`src/rtl/regfile_core.sv`:
```
`default_nettype none
// ============================================================================
// Module   : regfile_core
// Purpose  : 31 x WIDTH register file, one-hot write strobe, two combinational
//            read ports with optional write-to-read forwarding.
// Revision : 1.0 - initial release
// ============================================================================
module regfile_core #(
  parameter int WIDTH  = 32,
  parameter int BYPASS = 1
) (
  input  logic             clock,
  input  logic             ctrl_reset,
  input  logic [31:0]      write_onehot,
  input  logic [WIDTH-1:0] data_writeReg,
  input  logic [4:0]       ctrl_readRegA,
  input  logic [4:0]       ctrl_readRegB,
  output logic [WIDTH-1:0] data_readRegA,
  output logic [WIDTH-1:0] data_readRegB,
  output logic             err_multi,
  output logic             err_sticky
);

  logic [WIDTH-1:0] r_regs [1:31];
  logic [WIDTH-1:0] w_regView [0:31];
  logic [5:0]       w_popCount;
  logic             w_oneHot;
  logic             w_multiHot;
  logic             w_writeEn;
  logic             w_fwdA;
  logic             w_fwdB;
  logic             r_errMulti;
  logic             r_errSticky;

  // Population count, so a multi-hot strobe is never silently priority-resolved.
  assign w_popCount = 6'($countones(write_onehot));
  assign w_oneHot   = (w_popCount == 6'd1);
  assign w_multiHot = (w_popCount > 6'd1);
  assign w_writeEn  = ~ctrl_reset & w_oneHot & ~write_onehot[0];

  always_ff @(posedge clock) begin
    if (ctrl_reset) begin
      for (int i = 1; i < 32; i++) r_regs[i] <= '0;
      r_errMulti  <= 1'b0;
      r_errSticky <= 1'b0;
    end else begin
      for (int i = 1; i < 32; i++) begin
        if (w_writeEn && write_onehot[i]) r_regs[i] <= data_writeReg;
      end
      r_errMulti  <= w_multiHot;
      r_errSticky <= r_errSticky | w_multiHot;
    end
  end

  assign w_regView[0] = '0;
  generate
    for (genvar g = 1; g < 32; g++) begin : g_regView
      assign w_regView[g] = r_regs[g];
    end

    // w_writeEn already excludes reset, multi-hot and bit 0, so a single bit test suffices.
    if (BYPASS != 0) begin : g_bypass
      assign w_fwdA = w_writeEn & write_onehot[ctrl_readRegA];
      assign w_fwdB = w_writeEn & write_onehot[ctrl_readRegB];
    end else begin : g_noBypass
      assign w_fwdA = 1'b0;
      assign w_fwdB = 1'b0;
    end
  endgenerate

  assign data_readRegA = w_fwdA ? data_writeReg : w_regView[ctrl_readRegA];
  assign data_readRegB = w_fwdB ? data_writeReg : w_regView[ctrl_readRegB];
  assign err_multi     = r_errMulti;
  assign err_sticky    = r_errSticky;

endmodule
`default_nettype wire

```
`config.mk`:
```
export PLATFORM = asap7
export DESIGN_NAME = regfile_core
export DESIGN_NICKNAME = d
export VERILOG_FILES = /design/src/rtl/regfile_core.sv
export SDC_FILE = /design/constraint.sdc
export NUM_CORES = 2
export LEC_CHECK = 0
export BUFFER_PORTS_ARGS = -buffer_cell BUFx2_ASAP7_75t_R
export CAP_MARGIN = 40
export CORE_ASPECT_RATIO = 1.75
export CORE_UTILIZATION = 59
export CORNER = BC
export CTS_CLUSTER_DIAMETER = 15
export CTS_CLUSTER_SIZE = 12
export DETAILED_ROUTE_END_ITERATION = 16
export GPL_TIMING_DRIVEN = 1
export PLACE_DENSITY = 0.89
export SLEW_MARGIN = 5
export SYNTH_ARGS = -nofsm -noshare
export SYNTH_HDL_FRONTEND = slang
export SYNTH_SLANG_ARGS = --single-unit
```
`constraint.sdc`:
```
# times in ps, capacitances in fF
create_clock -name clock -period 2130 [get_ports clock]
set_input_delay 319.5 -clock clock [delete_from_list [all_inputs] [get_ports clock]]
set_output_delay 319.5 -clock clock [all_outputs]
set_load 1 [all_outputs]
```
; Word level (Yosys, flattened, before mapping)
; Memory sizes are Yosys's and may differ from the RTL's.
; Index checks and enable logic that the tools add are counted.
; W data, S select, Z words.
[op_classes]
order_cmp = 5
n_eq_ne = 1
n_bitwise = 40
muxes = 138
n_shift = 0
addsub = 31
div = 0
n_reduce_logical = 31
multipliers = 0
[ops]
columns = cell, n
row1 = $mux W32, 37
row2 = $bmux W32 S5, 2
row3 = $mux W1, 97
row4 = $add A1 B1 Y2, 16
row5 = $or A1 B1 Y1, 32
row6 = $logic_and A1 B1 Y1, 31
row7 = $add A2 B2 Y3, 8
row8 = $add A3 B3 Y4, 4
row9 = $ge A6 B6 Y1 const B, 2
row10 = $lt A5 B6 Y1 const B, 2
row11 = $not A5 Y6, 2
row12 = $add A4 B4 Y5, 2
row13 = $bmux W1 S5, 2
row14 = $add A5 B5 Y6, 1
row15 = $eq A6 B1 Y1 const B, 1
row16 = $gt A6 B1 Y1 const B, 1
row17 = $and A1 B1 Y1, 4
row18 = $not A1 Y1, 2
[totals]
regBits = 2
wordCells = 249
in_bits = 76
ramBits = 992
mem_bits_ro = 0
output_inout_bits = 66
latchBits = 0
memories = 1
[memory_table]
columns = memory, depth, word_bits, rd, rd_clocked_by_memory_dff, wr, line
row1 = r_regs, 31, 32, 31, 0, 31, 24  ; logic [WIDTH-1:0] r_regs [1:31];

; Logic depth before layout (Yosys ltp)
[logic_depth]
depth_word = 13
mapped_depth = 25

; Least setup slack after synthesis
; Ideal clock, no wire load.
[synth_path]
path_kind = input to output
from = input port write_onehot[13]
to = output port data_readRegA[29]
stages = 21
t_required_ps = 1810.5
slack_ps = 977.8
arrival_time_ps = 832.7
path_cell_list = INVx1 -> FAx1 -> FAx1 -> FAx1 -> INVx1 -> FAx1 -> INVx1 -> FAx1 -> FAx1 -> INVx1 -> AND2x2 -> FAx1 -> INVx1 -> AO32x1 -> AO21x2 -> AND4x1 -> AO33x2 -> BUFx6f -> BUFx6f -> AND2x2 -> AO21x2
[synth_between]
elab_chain_cells = 10
[synth_lines]
columns = element, line
row1 = start: declaration, 14  ; input logic [31:0] write_onehot,
row2 = $add A1 B1 Y2 (not written as such), 36  ; assign w_popCount = 6'($countones(write_onehot));
row3 = $add A2 B2 Y3 (not written as such), 36
row4 = $add A3 B3 Y4 (not written as such), 36
row5 = $add A4 B4 Y5 (not written as such), 36
row6 = $add A5 B5 Y6 (not written as such), 36
row7 = $eq A6 B1 Y1, 37  ; assign w_oneHot = (w_popCount == 6'd1);
row8 = $and A1 B1 Y1 (2 in a row), 39  ; assign w_writeEn = ~ctrl_reset & w_oneHot & ~write_onehot[0];
row9 = $and A1 B1 Y1 (*), 63  ; assign w_fwdA = w_writeEn & write_onehot[ctrl_readRegA];
row10 = $mux W32 (*), 71  ; assign data_readRegA = w_fwdA ? data_writeReg : w_regView[ctrl_readRegA];
row11 = end: declaration, 18  ; output logic [WIDTH-1:0] data_readRegA,
; Every way passes the cells marked *; elsewhere a longest branch is shown, timed or not. The select of a mux whose other input is x is not followed.

; Final worst setup path
[layout_path]
from = input port write_onehot[11]
to = output port data_readRegA[30]
; The elaborated chain is that of the path after synthesis.

==> results.ini <==
[status]
status = finished, violations left
violations = slew limit

[power]
ir_worst_vdd_mv = 1.10
total_power_mw = 2.44
switching_power_uw = 685
internal_power_mw = 1.75
p_leak_nw = 636
clkPwrFrac_pct = 35.3
seqPwrFrac_pct = 39.5
sw_frac_of_total_pct = 28.1
combinationalPowerShare_pct = 25.2
cellPowerDensity_nw_per_um2 = 2640

[clocking]
cts_resized = 0
cts_made_buffers = 92
insertion_delay_ps = 77
htree_levels = 3
clock_path_buffers = 3
clk_pin_slew_ps = 10
cts_sinks = 994
cts-root-buf = BUFx16f
hold_buffers = 0
tritoncts = built
cts_setup_buffers = 0

[worst_setup_path]
path_max_fanout = 37
reg2reg_to = r_regs[0][977]
ff2ff_path_depth = 2
endpoint_kind = output pin
crit_required_ps = 1811
cp-endpoint = data_readRegA[30]
critPathKind = primary input to output pin
crit_start = write_onehot[11]
r2r_start = r_regs[0][977]
r2r_slack_ps = 2040
startpoint_type = primary input
critical_path_arrival_ps = 978

[routing]
first_pass_iters = 5
ant_nets = 0
drt_wl_total_mm = 24.8
wl_per_cell_microns = 3.43
top_layer = M7
routed_via_density = 9.66
num_vias = 70000
m3_length_mm = 13.0
initialDrtViolationCount = 2415
m4WireLength_mm = 3.95
drc = 0
m2_length_mm = 6.23

[timing]
relSlewSlack_pct = -7.77
fin_hold_ws_ps = 45.5
skew_ps = 0
finalSetupViolCount = 0
tightest_slew_ps = 345
clock.fmax_mhz = 771
hold_viol_final = 0
slew_viol_final = 71
tns_ps = 0
period_needed_ps = 1298
post-route-period-util_pct = 60.9
fin_ws_ps = 832
rsz0062_at_grt = no

[floorplan]
ios = 142
rows = 191
core-area_sq_um = 1520
fp.dieW_microns = 31.6
fp.dieH_microns = 53.8
start_util_pct = 59.4
dieArea_sq_um = 1700

[yosys]
ys_ff_latch = 994
syn_inst = 7217
synth_top_area_cell = DFFHQNx1
synthArstFlopShare_pct = 0
yosysWarningCount = 2
yosysTopAreaCellShare_pct = 32.0
synth.distinct_cells = 38
seq_area_frac_synth_pct = 32.0
avgSynthCellArea_sq_um = 0.125
syn_nets = 7317
synthTopCellsByArea = DFFHQNx1, OA211x2, OA21x2
ys_dominant_reg_cell = DFFHQNx1
syn-cell-area_sq_um = 905

[final_layout]
nets = 6861
layout_commonest_cell = DFFHQNx1
fin_cells = 7244
drive_above_1_share_pct = 37.6
area_growth_pct = 2.00
final_cell_mix = DFFHQNx1, NAND2x1, OA211x2
antenna_cells = 0
final_area_sq_um = 923
post-route-util_pct = 60.6

[job]
maxCapViolCount = 0

[worst_hold_path]
whs_path_depth = 2
hp-class = register to register

[global_routing]
grt_max_degree = 113
grt-ovfl-total = 0
grt_pass1_vias = 62800
grtUsageTotal_pct = 16.9
grt_first_pass_wirelength_mm = 35.8

[placement]
place_area_sq_um = 881
dp_hpwl_mm = 15.4
placed_cells = 7142
finalWeightedCongestion = 0.614
dp_slack_ps = 844
portBuffers = 141

layer usage:
layer  global-route usage, %  vias to the layer above
M1                         -                    24500
M2                      32.4                    37700
M3                      38.1                     6608
M4                      4.21                     1104
M5                      7.07                       38
M6                   0.00727                       14
M7                    0.0807                        -
cells in the mapped netlist (all sizes together) (7+ instances only):
library cell  count
INV             602
BUF             821
OR3               8
DFFHQN          994
AND3             73
NOR3            288
NAND2           974
AO21            466
OA211           935
NOR2             10
OR2              22
OA33            158
AND2            109
OA21            903
AOI211            7
FA               24
OR4              37
AO221            30
AO22              8
OAI21           728
critical path, stage by stage:
cell,delay [ps]
BUFx2,14
INVx1,11
FAx1,44
FAx1,58
FAx1,47
INVx1,15
FAx1,35
INVx1,12
FAx1,45
FAx1,54
INVx1,21
AND2x2,22
FAx1,16
INVx1,13
AO32x1,19
AO21x2,18
AND4x1,23
AO33x2,63
INVx4,39
AO21x2,35
BUFx2,14
area by class of cell:
type	count	area, sq um
timing repair buffer	271	31.7
sequential	994	290
clock buffer	95	40.2
multi-input combinational	4800	520
inverter	602	26.5
clock inverter	4	1.11
tap	478	13.9
fill	6866	600
kinds of logic after synthesis:
kind of cell             after synthesis  share of synthesized area, %
XOR/XNOR                               3                        0.0531
adder cells (fa/ha/maj)               24                         0.541
AO/OA/AOI/OAI                       3244                          39.5
flip-flops                           994                          32.0
buffers and inverters               1423                          10.5
AND/OR/NAND/NOR                     1529                          17.3
sequential cells by signal, indices dropped and copies added (netlist names):
name,count
err_multi,1
err_sticky,1
r_regs,992
power groups by stage:
| stage | Sequential (mW) | Clock, mW | Combinational (mW) |
|---|---|---|---|
| floorplan | 0.976 | 0 | 0.516 |
| global placement | 0.981 | 0 | 0.586 |
| detailed placement | 0.984 | 0 | 0.596 |
| CTS | 0.963 | 0.856 | 0.598 |
| global route | 0.967 | 0.880 | 0.630 |
| finish | 0.963 | 0.860 | 0.615 |
worst min path at each step:
| stage | to | from |
|---|---|---|
| 2_1_floorplan | r_regs[0][128] | r_regs[0][128] |
| 3_3_place_gp | err_sticky | err_sticky |
| 3_5_place_dp | err_sticky | err_sticky |
| 4_1_cts | err_sticky | err_sticky |
| 5_1_grt | r_regs[0][945] | r_regs[0][945] |
| 6_report | err_sticky | err_sticky |
(Power assumes the default switching activity.)
